<file path="config.mk">
export PLATFORM = asap7
export DESIGN_NAME = mips_control_fsm
export DESIGN_NICKNAME = d
export VERILOG_FILES = /design/src/rtl/mips_control_fsm.sv
export SDC_FILE = /design/constraint.sdc
export NUM_CORES = 1
export LEC_CHECK = 0
export BUFFER_PORTS_ARGS = -buffer_cell BUFx4_ASAP7_75t_R
export CORE_MARGIN = 2
export CORE_UTILIZATION = 50
export CORNER = BC
export DETAILED_ROUTE_END_ITERATION = 8
export GPL_TIMING_DRIVEN = 0
export PLACE_DENSITY_LB_ADDON = 0.08
export SETUP_SLACK_MARGIN = 50.0
export SLEW_MARGIN = 20
export SYNTH_ARGS = -nofsm -noshare
export SYNTH_HDL_FRONTEND = slang
export SYNTH_SLANG_ARGS = --single-unit
export TNS_END_PERCENT = 50
</file>
<file path="constraint.sdc">
# times in ps, capacitances in fF
create_clock -name clk -period 240 [get_ports clk]
set_input_delay 12 -clock clk [delete_from_list [all_inputs] [get_ports clk]]
set_output_delay 12 -clock clk [all_outputs]
set_load 2 [all_outputs]
</file>
<file path="src/rtl/mips_control_fsm.sv">
// Multi-cycle MIPS controller: sequences each instruction one state per clock and drives every datapath strobe.
// Define MIPS_CTRL_TRAP_EN to trap illegal opcodes/functs in HALT; otherwise they retire as NOPs.
module mips_control_fsm #(
  parameter int STATE_W = 4
) (
  input  logic               clk,
  input  logic               reset,
  input  logic [5:0]         Op,
  input  logic [5:0]         Function,
  input  logic               Zero,
  output logic               IorD,
  output logic               MemRead,
  output logic               MemWrite,
  output logic               MemToReg,
  output logic               IRWrite,
  output logic               ALUSrcA,
  output logic               RegWrite,
  output logic               RegDst,
  output logic               PCSel,
  output logic [1:0]         PCSource,
  output logic [1:0]         ALUSrcB,
  output logic [3:0]         ALUCtrl,
  output logic [STATE_W-1:0] state,
  output logic               illegal_op
);

  localparam logic [STATE_W-1:0] S_FETCH    = STATE_W'(0);
  localparam logic [STATE_W-1:0] S_DECODE   = STATE_W'(1);
  localparam logic [STATE_W-1:0] S_MEMADR   = STATE_W'(2);
  localparam logic [STATE_W-1:0] S_MEMRD    = STATE_W'(3);
  localparam logic [STATE_W-1:0] S_MEMWB    = STATE_W'(4);
  localparam logic [STATE_W-1:0] S_MEMWR    = STATE_W'(5);
  localparam logic [STATE_W-1:0] S_RTYPE_EX = STATE_W'(6);
  localparam logic [STATE_W-1:0] S_RTYPE_WB = STATE_W'(7);
  localparam logic [STATE_W-1:0] S_BRANCH   = STATE_W'(8);
  localparam logic [STATE_W-1:0] S_IMM_EX   = STATE_W'(9);
  localparam logic [STATE_W-1:0] S_IMM_WB   = STATE_W'(10);
  localparam logic [STATE_W-1:0] S_JUMP     = STATE_W'(11);
  localparam logic [STATE_W-1:0] S_HALT     = STATE_W'(12);

  // Where an illegal opcode or funct sends the machine.
`ifdef MIPS_CTRL_TRAP_EN
  localparam logic [STATE_W-1:0] S_TRAP = S_HALT;
`else
  localparam logic [STATE_W-1:0] S_TRAP = S_FETCH;
`endif

  localparam logic [5:0] OP_RTYPE = 6'b000000;
  localparam logic [5:0] OP_J     = 6'b000010;
  localparam logic [5:0] OP_BEQ   = 6'b000100;
  localparam logic [5:0] OP_BNE   = 6'b000101;
  localparam logic [5:0] OP_ADDI  = 6'b001000;
  localparam logic [5:0] OP_SLTI  = 6'b001010;
  localparam logic [5:0] OP_LW    = 6'b100011;
  localparam logic [5:0] OP_SW    = 6'b101011;

  localparam logic [3:0] ALU_AND = 4'b0000;
  localparam logic [3:0] ALU_OR  = 4'b0001;
  localparam logic [3:0] ALU_XOR = 4'b0010;
  localparam logic [3:0] ALU_NOR = 4'b0011;
  localparam logic [3:0] ALU_ADD = 4'b0110;
  localparam logic [3:0] ALU_SUB = 4'b1110;
  localparam logic [3:0] ALU_SLT = 4'b1111;

  logic [STATE_W-1:0] state_q;
  logic [STATE_W-1:0] next_state;
  logic               is_lw;
  logic               is_sw;
  logic               is_rtype;
  logic               is_beq;
  logic               is_bne;
  logic               is_addi;
  logic               is_slti;
  logic               is_j;
  logic               funct_ok;
  logic [3:0]         funct_alu;

  assign is_lw    = (Op == OP_LW);
  assign is_sw    = (Op == OP_SW);
  assign is_rtype = (Op == OP_RTYPE);
  assign is_beq   = (Op == OP_BEQ);
  assign is_bne   = (Op == OP_BNE);
  assign is_addi  = (Op == OP_ADDI);
  assign is_slti  = (Op == OP_SLTI);
  assign is_j     = (Op == OP_J);

  // R-type funct to ALU operation; unknown functs are flagged and fall back to ADD.
  always_comb begin
    funct_ok  = 1'b1;
    funct_alu = ALU_ADD;
    case (Function)
      6'b100000: funct_alu = ALU_ADD;
      6'b100010: funct_alu = ALU_SUB;
      6'b100100: funct_alu = ALU_AND;
      6'b100101: funct_alu = ALU_OR;
      6'b100110: funct_alu = ALU_XOR;
      6'b100111: funct_alu = ALU_NOR;
      6'b101010: funct_alu = ALU_SLT;
      default:   funct_ok  = 1'b0;
    endcase
  end

  always_ff @(posedge clk) begin
    if (reset) state_q <= S_FETCH;
    else       state_q <= next_state;
  end

  always_comb begin
    next_state = S_FETCH;
    case (state_q)
      S_FETCH:  next_state = S_DECODE;
      S_DECODE: begin
        if (is_lw || is_sw)          next_state = S_MEMADR;
        else if (is_rtype)           next_state = S_RTYPE_EX;
        else if (is_beq || is_bne)   next_state = S_BRANCH;
        else if (is_addi || is_slti) next_state = S_IMM_EX;
        else if (is_j)               next_state = S_JUMP;
        else                         next_state = S_TRAP;
      end
      S_MEMADR: begin
        if (is_lw)      next_state = S_MEMRD;
        else if (is_sw) next_state = S_MEMWR;
        else            next_state = S_FETCH;
      end
      S_MEMRD:    next_state = S_MEMWB;
      S_MEMWB:    next_state = S_FETCH;
      S_MEMWR:    next_state = S_FETCH;
      S_RTYPE_EX: next_state = funct_ok ? S_RTYPE_WB : S_TRAP;
      S_RTYPE_WB: next_state = S_FETCH;
      S_BRANCH:   next_state = S_FETCH;
      S_IMM_EX:   next_state = S_IMM_WB;
      S_IMM_WB:   next_state = S_FETCH;
      S_JUMP:     next_state = S_FETCH;
`ifdef MIPS_CTRL_TRAP_EN
      S_HALT:     next_state = S_HALT;
`else
      S_HALT:     next_state = S_FETCH;
`endif
      default:    next_state = S_FETCH;
    endcase
  end

  // Moore decode of the state, except PCSel in BRANCH which follows Zero directly.
  // Reset forces every output low so no strobe escapes while the state is being re-established.
  always_comb begin
    IorD       = 1'b0;
    MemRead    = 1'b0;
    MemWrite   = 1'b0;
    MemToReg   = 1'b0;
    IRWrite    = 1'b0;
    ALUSrcA    = 1'b0;
    RegWrite   = 1'b0;
    RegDst     = 1'b0;
    PCSel      = 1'b0;
    PCSource   = 2'b00;
    ALUSrcB    = 2'b00;
    ALUCtrl    = ALU_ADD;
    illegal_op = 1'b0;
    case (state_q)
      S_FETCH: begin
        MemRead = 1'b1;
        IRWrite = 1'b1;
        ALUSrcB = 2'b01;
        PCSel   = 1'b1;
      end
      S_DECODE: ALUSrcB = 2'b11;
      S_MEMADR: begin
        ALUSrcA = 1'b1;
        ALUSrcB = 2'b10;
      end
      S_MEMRD: begin
        IorD    = 1'b1;
        MemRead = 1'b1;
      end
      S_MEMWB: begin
        MemToReg = 1'b1;
        RegWrite = 1'b1;
      end
      S_MEMWR: begin
        IorD     = 1'b1;
        MemWrite = 1'b1;
      end
      S_RTYPE_EX: begin
        ALUSrcA = 1'b1;
        ALUCtrl = funct_alu;
      end
      S_RTYPE_WB: begin
        ALUSrcA  = 1'b1;
        RegDst   = 1'b1;
        RegWrite = 1'b1;
        ALUCtrl  = funct_alu;
      end
      S_BRANCH: begin
        ALUSrcA  = 1'b1;
        ALUCtrl  = ALU_SUB;
        PCSource = 2'b01;
        PCSel    = (is_beq && Zero) || (is_bne && !Zero);
      end
      S_IMM_EX: begin
        ALUSrcA = 1'b1;
        ALUSrcB = 2'b10;
        ALUCtrl = is_slti ? ALU_SLT : ALU_ADD;
      end
      S_IMM_WB: RegWrite = 1'b1;
      S_JUMP: begin
        PCSel    = 1'b1;
        PCSource = 2'b10;
      end
`ifdef MIPS_CTRL_TRAP_EN
      S_HALT: illegal_op = 1'b1;
`endif
      default: ;
    endcase
    if (reset) begin
      IorD       = 1'b0;
      MemRead    = 1'b0;
      MemWrite   = 1'b0;
      MemToReg   = 1'b0;
      IRWrite    = 1'b0;
      ALUSrcA    = 1'b0;
      RegWrite   = 1'b0;
      RegDst     = 1'b0;
      PCSel      = 1'b0;
      PCSource   = 2'b00;
      ALUSrcB    = 2'b00;
      ALUCtrl    = 4'b0000;
      illegal_op = 1'b0;
    end
  end

  assign state = reset ? '0 : state_q;

endmodule

</file>
==> metrics.txt, run 1 <==
DR vias/cell=approximately 6.4; portion of total power attributed to combinational logic=0.470; max-capacitance violation count=0; post-route standard cell area excluding fillers=~15 µm²; maximum clock frequency=approximately 5.2 GHz; die height=approximately 8.4 µm; number of instances in the synthesized netlist=between 100 and 150; Initial DRT Pass Iterations=2; CTS clock-pin slew for the worst setup and hold paths=around 6.7 ps; worst min-delay path endpoint=state_q[2]; average wire per cell in the routed design=around 1.8 µm; worst path arrival time=181 ps; worst reg2reg path depth=6; Antenna Violating Nets Remaining=0; post-detailed-route DRC marker count=0; num rows=15; count of inserted antenna diode cells=0; slew margin rel.=0.898; type of destination of the critical path=primary output; starting density of the core=0.553; Post-CTS Hold Buffers=0; critical path's slowest cell=DFFHQNx2_ASAP7_75t_R; worst-case setup margin in the final layout=between 40 and 50 ps; internal power component=roughly 0.069 mW; HP Start=Op[3]; count of buffers inserted at the top-level ports=34; yosys warns=1; reg-to-reg slack, setup=63 ps; post-placement setup slack=approximately 50 ps; unrepaired setup endpoints after global routing=true; cell family with most CP delay=simple AND/OR/NAND/NOR gates; Inst Count DP=between 150 and 200; class of the most critical setup path=reg -> out; Area after DPL=14.0 µm²; register with the most flip-flops=state_q; number of flip-flops and latches in the synthesized netlist=4; cells along the critical path=INVx4, OR3x1, OR5x1, NAND2x1, AO21x2, BUFx4f; share of final-layout standard cells stronger than drive strength 1=0.537; Setup violations, final=0; switching share of power=0.310; areal power density over the cells=around 6600 nW/µm²; core outline area=17.5 µm²; average footprint of a synthesized cell=between 0.09 and 0.1 µm²; endpoint of the lowest-slack register-to-register path=state_q[1]; worst vdd rail ir drop=roughly 0.0031 V; die outline area=between 70 and 80 µm²; maximum fanout along the worst path=4; global-route wire length before repair=~520 µm; layout overhead on the synthesized area=56.9%; total power draw=0.100 mW; predominant post-synthesis flop cell=DFFHQNx1_ASAP7_75t_R; power share of the sequential group=0.275; number of distinct standard cells referenced by the synthesized netlist=21; all-layer global routing usage=0.0576; maximum root-to-sink buffer count=2; critical path startpoint category=flop; commonest non-fill, non-tap cells in the layout=BUFx4_ASAP7_75t_R, INVx1_ASAP7_75t_R, BUFx3_ASAP7_75t_R, OA21x2_ASAP7_75t_R, AND3x1_ASAP7_75t_R; clock tree from TritonCTS=done; sw power=roughly 0.031 mW; sequential-to-total area share from yosys stat=0.120; FF-to-FF Start=state_q[3]; total CTS buffers=3; required time of the critical path=roughly 230 ps; class of the tightest hold or removal check=in -> reg; leading registers by flop count=state_q (4); area of the mapped netlist=9.68 µm²; setup total negative slack=0 ps; TritonCTS Sinks=4; measured slew at the worst slew-check pin=between 30 and 40 ps; outcome=finished, final reports clean; vias=between 1k and 1.5k; via count of the first global-routing pass=~1.1k; total I/O pin count=37; post-layout min period=between 150 and 200 ps; max FFs per register=4; detailed placer's ending HPWL=about 240 µm; combined buffer and inverter count along the critical path=2; total grt overflow=0; ys async rst share=0; Initial DRC Count=21; RePlAce Congestion=0.537; most common library cell in the layout ignoring fill and taps=BUFx4_ASAP7_75t_R; fill cell count=86; worst stage delay on the critical path=about 48 ps; Chip Width=about 8.4 µm; deepest level of the CTS H-tree=1; WHS Path Cells=3; portion of total power attributed to the clock network=0.255; source of the critical timing path=state_q[3]; crit share post-route=0.806; Min Hold Slack=about 26 ps; Hold Vio Cnt, Final=0; Max Transition Viols Final=0; master cell of the clock root buffer=BUFx2_ASAP7_75t_R; post-route non-filler standard cell count=177; Core Util, Final=0.868; Post-Route WL=325 µm; largest net degree at the start of global routing=11; Leakage Power=between 10 and 15 nW; setup skew after layout=between 0.7 and 0.8 ps; insertion delay of the later-clocked pin in the worst-skew pair=25 ps; total nets after synthesis=~120; NumNets Final=between 150 and 200
## synthesized netlist by cell type (all sizes together) (3+ instances only)
library cell | instances | area, µm²
INV | 17 | 0.787
AND3 | 8 | 0.700
BUF | 8 | 0.627
OA21 | 8 | 0.816
AND4 | 7 | 0.714
AO21 | 7 | 0.627
OA211 | 7 | 0.816
NOR2 | 6 | 0.525
OR4 | 6 | 0.612
AND2 | 5 | 0.437
NAND2 | 5 | 0.437
DFFHQN | 4 | 1.17
OR3 | 4 | 0.350
OR5 | 3 | 0.350
## timing repair
action,4_1_cts,5_1_grt
gates resized for setup,6,0
cloned,0,0
hold endpoints to repair,0,0
setup endpoints to repair,5,3
pin swaps,4,0
setup buffers,9,0
## tightest hold or removal path, cell delays in order
cell and delay [ps]:
BUFx4_ASAP7_75t_R 18, AO21x1_ASAP7_75t_R 15, OA21x2_ASAP7_75t_R 16
## cell type report
cell class / count / area [µm²] / area share
multi-input cells: 71 / 7.06 / 0.464
repair buffers: 43 / 4.27 / 0.281
flip-flops and latches: 4 / 1.18 / 0.0777
well taps: 30 / 0.875 / 0.0576
inverters: 17 / 0.787 / 0.0518
plain buffers: 8 / 0.758 / 0.0499
clock buffers: 3 / 0.219 / 0.0144
tie cells: 1 / 0.0437 / 0.00288
## layer usage
layer	track usage	up-vias	wire [µm]
M7	0	-	0
M6	0	0	0
M5	0.0233	0	23
M2	0.107	584	106
M1	-	451	-
M4	0.0248	27	31
M3	0.124	79	163
## worst max-delay path by stage
stage / slack (ps) / endpoint / depth (start not counted)
detailed placement: 49 / ALUCtrl[3] / 6
finish: 47 / ALUCtrl[3] / 6
global placement: 50 / ALUCtrl[3] / 6
CTS: 50 / ALUCtrl[3] / 6
floorplan: 76 / ALUCtrl[3] / 5
global route: 45 / ALUCtrl[3] / 6
## power groups by stage
stage                     registers, mW  logic [mW]  clock network, mW
after floorplan                  0.0280      0.0262                  0
after global placement           0.0282      0.0449                  0
after detailed placement         0.0282      0.0455                  0
after CTS                        0.0276      0.0469             0.0258
after global routing             0.0277      0.0488             0.0266
final                            0.0276      0.0471             0.0256
## logic make-up (layout without fill, tap and decap cells)
group / Yosys count / count (layout) / synth area share
compound gates: 23 / 23 / 0.245
other cells: 1 / 1 / 0.00452
simple gates: 46 / 46 / 0.450
xor+xnor: 2 / 2 / 0.0331
flops: 4 / 4 / 0.120
buf+inv: 25 / 71 / 0.146
Note: power is estimated with default switching activity, not from simulation.
==> run 2, diff against run 1 <==
Settings changed: CORE_UTILIZATION 50 to 42.
Clock period 240 ps to 170 ps, I/O delays scaled along.
==> run 2 against run 1 <==
Compared with the run above:
- the flow now finishes with violations (setup timing)
- die area up 9.8%
- first-iteration DRC count down 9.5%
- sequential share of layout area down 1.6 points
- worst setup slack worse by 70 ps
- core utilization up 3.4 points
- via count up 18%
- critical path type unchanged
==> metrics.txt, run 2 (synthesized netlist as in run 1, its figures left out) <==
outcome=finished with violations; violations in the final reports=setup timing; average wire per cell in the routed design=roughly 2.2 µm; required time of the critical path=approximately 160 ps; Initial DRC Count=19; commonest non-fill, non-tap cells in the layout=BUFx6f_ASAP7_75t_R, BUFx3_ASAP7_75t_R, BUFx4_ASAP7_75t_R, INVx1_ASAP7_75t_R, BUFx4f_ASAP7_75t_R; Leakage Power=~19 nW; power share of the sequential group=0.227; slew margin rel.=0.895; insertion delay of the later-clocked pin in the worst-skew pair=26 ps; portion of total power attributed to combinational logic=0.506; Setup violations, final=15; all-layer global routing usage=0.0574; maximum clock frequency=5.16 GHz; register with the most flip-flops=state_q; layout overhead on the synthesized area=101%; maximum root-to-sink buffer count=2; sw power=around 0.056 mW; largest net degree at the start of global routing=11; DR vias/cell=between 6 and 7; global-route wire length before repair=approximately 570 µm; leading registers by flop count=state_q (4); Post-CTS Hold Buffers=0; CTS clock-pin slew for the worst setup and hold paths=between 9 and 10 ps; vias=~1.3k; master cell of the clock root buffer=BUFx2_ASAP7_75t_R; die outline area=slightly below 80 µm²; count of inserted antenna diode cells=0; RePlAce Congestion=0.526; internal power component=roughly 0.12 mW; Post-Route WL=about 450 µm; NumNets Final=~190; starting density of the core=0.449; Initial DRT Pass Iterations=2; type of destination of the critical path=primary output; deepest level of the CTS H-tree=1; areal power density over the cells=9120 nW/µm²; total I/O pin count=37; unrepaired setup endpoints after global routing=true; Hold Vio Cnt, Final=0; post-layout min period=~190 ps; post-detailed-route DRC marker count=0; clock tree from TritonCTS=done; core outline area=between 20 and 25 µm²; share of final-layout standard cells stronger than drive strength 1=0.639; TritonCTS Sinks=4; worst path arrival time=185 ps; max-capacitance violation count=0; total CTS buffers=3; critical path startpoint category=flop; most common library cell in the layout ignoring fill and taps=BUFx6f_ASAP7_75t_R; post-route non-filler standard cell count=approximately 200; worst-case setup margin in the final layout=-23.9 ps; maximum fanout along the worst path=4; detailed placer's ending HPWL=around 240 µm; max FFs per register=4; Max Transition Viols Final=0; worst vdd rail ir drop=just over 0.006 V; post-placement setup slack=-6.62 ps; measured slew at the worst slew-check pin=~33 ps; via count of the first global-routing pass=between 1k and 1.5k; Inst Count DP=roughly 170; switching share of power=0.313; Antenna Violating Nets Remaining=0; class of the most critical setup path=reg -> out; setup skew after layout=about 1.8 ps; num rows=17; Chip Width=approximately 9 µm; portion of total power attributed to the clock network=0.267; total grt overflow=0; die height=just under 9 µm; crit share post-route=1.14; count of buffers inserted at the top-level ports=34; class of the tightest hold or removal check=in -> reg
-- run 2: cell count changes in the layout (fill, tap and decap cells not counted), sizes merged --
cell,delta
BUF,+22
-- run 2: worst max-delay path, stage by stage (launching register included) --
cell and delay (ps):
DFFHQNx2_ASAP7_75t_R 49, INVx4_ASAP7_75t_R 8, OR3x1_ASAP7_75t_R 27, OR5x1_ASAP7_75t_R 34
NAND2x1_ASAP7_75t_R 10, AO21x2_ASAP7_75t_R 17, BUFx6f_ASAP7_75t_R 12
-- run 2: per-layer routing --
layer / wire (µm) / share of wire / GRT usage / up-vias
M4: 67 / 0.15 / 0.0312 / 30
M1: - / - / - / 494
M5: 17 / 0.037 / 0.0203 / 0
M2: 136 / 0.30 / 0.105 / 702
M7: 0 / 0 / 0 / -
M6: 0 / 0 / 0 / 0
M3: 232 / 0.51 / 0.122 / 120
-- run 2: power groups by stage --
stage | registers, mW | clock network (mW) | logic (mW)
floorplan | 0.0396 | 0 | 0.0370
global placement | 0.0398 | 0 | 0.0637
detailed placement | 0.0398 | 0 | 0.0640
CTS | 0.0396 | 0.0468 | 0.0837
global route | 0.0402 | 0.0505 | 0.0923
finish | 0.0402 | 0.0473 | 0.0898
-- run 2: layout make-up --
cell class / count / area [µm²]
Clock buffer: 4 / 0.292
Timing Repair Buffer: 64 / 7.45
Buffer: 8 / 1.09
Sequential cell: 4 / 1.21
Inverter: 17 / 0.846
Tap cell: 34 / 0.991
Fill cell: 76 / 2.11
Tie cell: 1 / 0.0437
Multi-Input combinational cell: 71 / 7.52
-- run 2: what timing repair did --
item                       CTS  global route
setup endpoints to repair   25            25
gates cloned                 1             1
resized for setup           58            12
pin swaps                   20            14
setup buffers               14            14
-- run 2: worst paths after layout --
kind,to,cells past startpoint,from,slack (ps)
hold / removal,state_q[2],3,Op[3],21
hold reg to reg,state_q[2],3,state_q[0],76
setup / recovery,ALUCtrl[3],6,state_q[3],-24
setup reg to reg,state_q[0],6,state_q[3],0.4
-- run 2: through the flow --
| step | power [mW] | area [µm²] | hold slack [ps] | utilization | TNS (ps) |
|---|---|---|---|---|---|
| finish | 0.177 | 19.4 | 20.9 | 0.902 | -186 |
| global route | 0.183 | 19.4 | 20.2 | 0.902 | -239 |
| CTS | 0.170 | 17.6 | 20.4 | 0.814 | -60.1 |
| detailed placement | 0.104 | 14.2 | 48.8 | 0.657 | -6.62 |
| global placement | 0.103 | 14.2 | 48.2 | 0.657 | -5.90 |
| floorplan | 0.0765 | 9.70 | 26.8 | - | 0 |
==> run 3, diff against run 2 <==
Settings changed: ABC_AREA set to 1, ABC_CLOCK_PERIOD_IN_PS set to 170, CORE_UTILIZATION 42 to 47, RECOVER_POWER set to 50.
==> run 3 against run 2 <==
Compared with the run above:
- the run still ends with setup timing unresolved
- sequential cell count unchanged
- hold slack worse by 8.0 ps
- count of clock-buffer cells in the layout shrank 1
- sequential power rose by 1%
- core utilization down 12 points
- cell area is 13% higher
- final cell count increased by 14%
- sequential share of layout area fell by 0.76 points
- worst setup slack improved by 16 ps
- critical path type unchanged
- critical endpoint is now PCSel
- largest power group unchanged
==> metrics.txt, run 3 <==
RePlAce Congestion=0.502; Antenna Violating Nets Remaining=0; maximum fanout along the worst path=6; Initial DRT Pass Iterations=2; maximum root-to-sink buffer count=2; worst min-delay path endpoint=state_q[1]; TritonCTS Sinks=4; DR vias/cell=5.45; detailed placer's ending HPWL=slightly below 300 µm; worst stage delay on the critical path=55 ps; Setup violations, final=7; Hold Vio Cnt, Final=0; Core Util, Final=0.783; cell family with most CP delay=simple AND/OR/NAND/NOR gates; all-layer global routing usage=0.0472; cell types occupying the most area after synthesis=AOI21x1_ASAP7_75t_R, NOR2x1_ASAP7_75t_R, NOR2x2_ASAP7_75t_R; Leakage Power=17.5 nW; slew margin rel.=0.869; total M4 wirelength after detailed routing=34 µm; FF-to-FF Start=state_q[2]; vias=approximately 1.3k; violations in the final reports=setup timing; setup skew after layout=between 0.9 and 1 ps; count of inserted antenna diode cells=0; reg-to-reg slack, setup=approximately 17 ps; CTS clock-pin slew for the worst setup and hold paths=roughly 6.5 ps; combined buffer and inverter count along the critical path=1; worst-case setup margin in the final layout=-7.50 ps; worst path arrival time=between 150 and 200 ps; most used standard cells in the synthesized netlist=NOR2x1_ASAP7_75t_R, AOI21x1_ASAP7_75t_R, INVx1_ASAP7_75t_R; via count of the first global-routing pass=about 1.3k; crit share post-route=1.04; total area of sequential cells=around 1.2 µm²; leading registers by flop count=state_q (4); number of instances in the synthesized netlist=~140; areal power density over the cells=roughly 8200 nW/µm²; layout overhead on the synthesized area=53.1%; core outline area=28.0 µm²; outcome=finished with violations; measured slew at the worst slew-check pin=41.9 ps; critical path's slowest cell=DFFHQNx2_ASAP7_75t_R; unrepaired setup endpoints after global routing=true; NumNets Final=210; Post-Route WL=approximately 340 µm; total I/O pin count=37; area taken by multi-input logic gates=approximately 11 µm²; HP Start=Op[3]; Area after DPL=between 15 and 20 µm²; class of the tightest hold or removal check=in -> reg; number of flip-flops and latches in the synthesized netlist=4; insertion delay of the later-clocked pin in the worst-skew pair=between 20 and 25 ps; library cell appearing most often on the critical path=AND2x4_ASAP7_75t_R; class of the most critical setup path=reg -> out; area of the mapped netlist=between 10 and 15 µm²; WL M2=about 130 µm; max-capacitance violation count=0; post-placement setup slack=around 4.2 ps; Chip Width=9.52 µm; worst reg2reg path depth=8; total CTS buffers=3; number of distinct standard cells referenced by the synthesized netlist=35; post-layout min period=between 150 and 200 ps; WHS Path Cells=4; total nets after synthesis=152; die outline area=about 91 µm²; required time of the critical path=162 ps; most common cell in the synthesized netlist=NOR2x1_ASAP7_75t_R; cells along the critical path=AND2x4, AND3x4, AND2x4, AO21x2, BUFx6f; Initial DRC Count=15; global-route wire length before repair=about 570 µm; predominant post-synthesis flop cell=DFFHQNx1_ASAP7_75t_R; type of destination of the critical path=primary output; die height=approximately 9.5 µm; clock tree from TritonCTS=done; commonest non-fill, non-tap cells in the layout=BUFx4_ASAP7_75t_R, BUFx3_ASAP7_75t_R, BUFx4f_ASAP7_75t_R, NOR2x1_ASAP7_75t_R, AOI21x1_ASAP7_75t_R; sequential-to-total area share from yosys stat=0.0815; post-synthesis cell type with the largest combined area=AOI21x1_ASAP7_75t_R; deepest level of the CTS H-tree=1; most common library cell in the layout ignoring fill and taps=BUFx4_ASAP7_75t_R; starting density of the core=0.511; endpoint of the lowest-slack register-to-register path=state_q[2]; post-synth top area share=0.106; post-detailed-route DRC marker count=0; maximum clock frequency=5.63 GHz; average wire per cell in the routed design=about 1.5 µm; fill cell count=164; yosys warns=1; total grt overflow=0; share of final-layout standard cells stronger than drive strength 1=0.575; M3 wirelength from detailed routing=~170 µm; num rows=19; Max Transition Viols Final=0; master cell of the clock root buffer=BUFx2_ASAP7_75t_R; max FFs per register=4; count of buffers inserted at the top-level ports=34; largest net degree at the start of global routing=11; worst vdd rail ir drop=between 0.006 and 0.007 V; post-route standard cell area excluding fillers=21.9 µm²; average footprint of a synthesized cell=0.104 µm²; register with the most flip-flops=state_q; ys async rst share=0; critical path startpoint category=flop
run 3: cell count changes in the layout (fill, tap and decap cells not counted), moves of 7 or more:
cell,previous run,this run
AOI21x1_ASAP7_75t_R,1,13
BUFx6f_ASAP7_75t_R,23,11
INVx3_ASAP7_75t_R,0,7
NAND2x1_ASAP7_75t_R,5,12
NOR2x1_ASAP7_75t_R,5,13
NOR2x2_ASAP7_75t_R,1,12
OA21x2_ASAP7_75t_R,8,0
run 3: tightest hold or removal path, delay by kind of cell:
kind,cells,cell delay [ps]
buffers and inverters,1,16
AO/OA/AOI/OAI,2,14
AND/OR/NAND/NOR,1,8
run 3: worst max-delay path by stage:
stage,cells past startpoint,from,endpoint
3_3_place_gp,7,state_q[2],ALUCtrl[3]
6_report,5,state_q[0],PCSel
5_1_grt,7,state_q[2],ALUCtrl[3]
4_1_cts,7,state_q[2],ALUCtrl[3]
3_5_place_dp,7,state_q[2],ALUCtrl[3]
2_1_floorplan,6,state_q[0],state_q[3]
run 3: final cells by class:
type	count	share of cell area
Inverter	26	0.0679
Timing Repair Buffer	53	0.264
Multi-Input combinational cell	100	0.521
Tap cell	38	0.0506
Sequential cell	4	0.0546
Clock buffer	3	0.00999
Tie cell	1	0.00200
Buffer	6	0.0293
run 3: power by group:
group / internal [mW] / switching, mW
sequential: 0.0378 / 0.00294
clock: 0.0232 / 0.0132
combinational: 0.0507 / 0.0514
run 3: repair_timing:
item	in CTS	in global routing
hold buffers	0	0
setup buffers	15	4
setup endpoints to repair	25	25
cloned	0	0
gates resized for setup	24	6
pin swaps	16	12
run 3: cells by family after synthesis:
family / after synthesis / share of synthesized area
AO/OA/AOI/OAI: 29 / 0.232
XOR/XNOR: 1 / 0.0112
buffers and inverters: 32 / 0.145
flip-flops: 4 / 0.0815
other: 1 / 0.00306
AND/OR/NAND/NOR: 70 / 0.527
run 3: metal layers:
layer  up-vias  global-route usage  part of all wire
M1         545                   -                 -
M2         647               0.102              0.39
M3          58              0.0953              0.48
M4          10              0.0168              0.10
M5           0              0.0138             0.021
M6           0                   0                 0
M7           -                   0                 0
run 3: through the flow:
stage / power [mW] / TNS, ps / hold WS [ps] / cells
after floorplan: 0.0990 / 0 / 17.8 / 137
after global placement: 0.129 / 0 / 36.8 / 209
after detailed placement: 0.130 / 0 / 37.3 / 209
after CTS: 0.178 / -38.7 / 10.7 / 227
after global routing: 0.186 / -86.7 / 13.5 / 231
final: 0.179 / -40.0 / 12.9 / 231
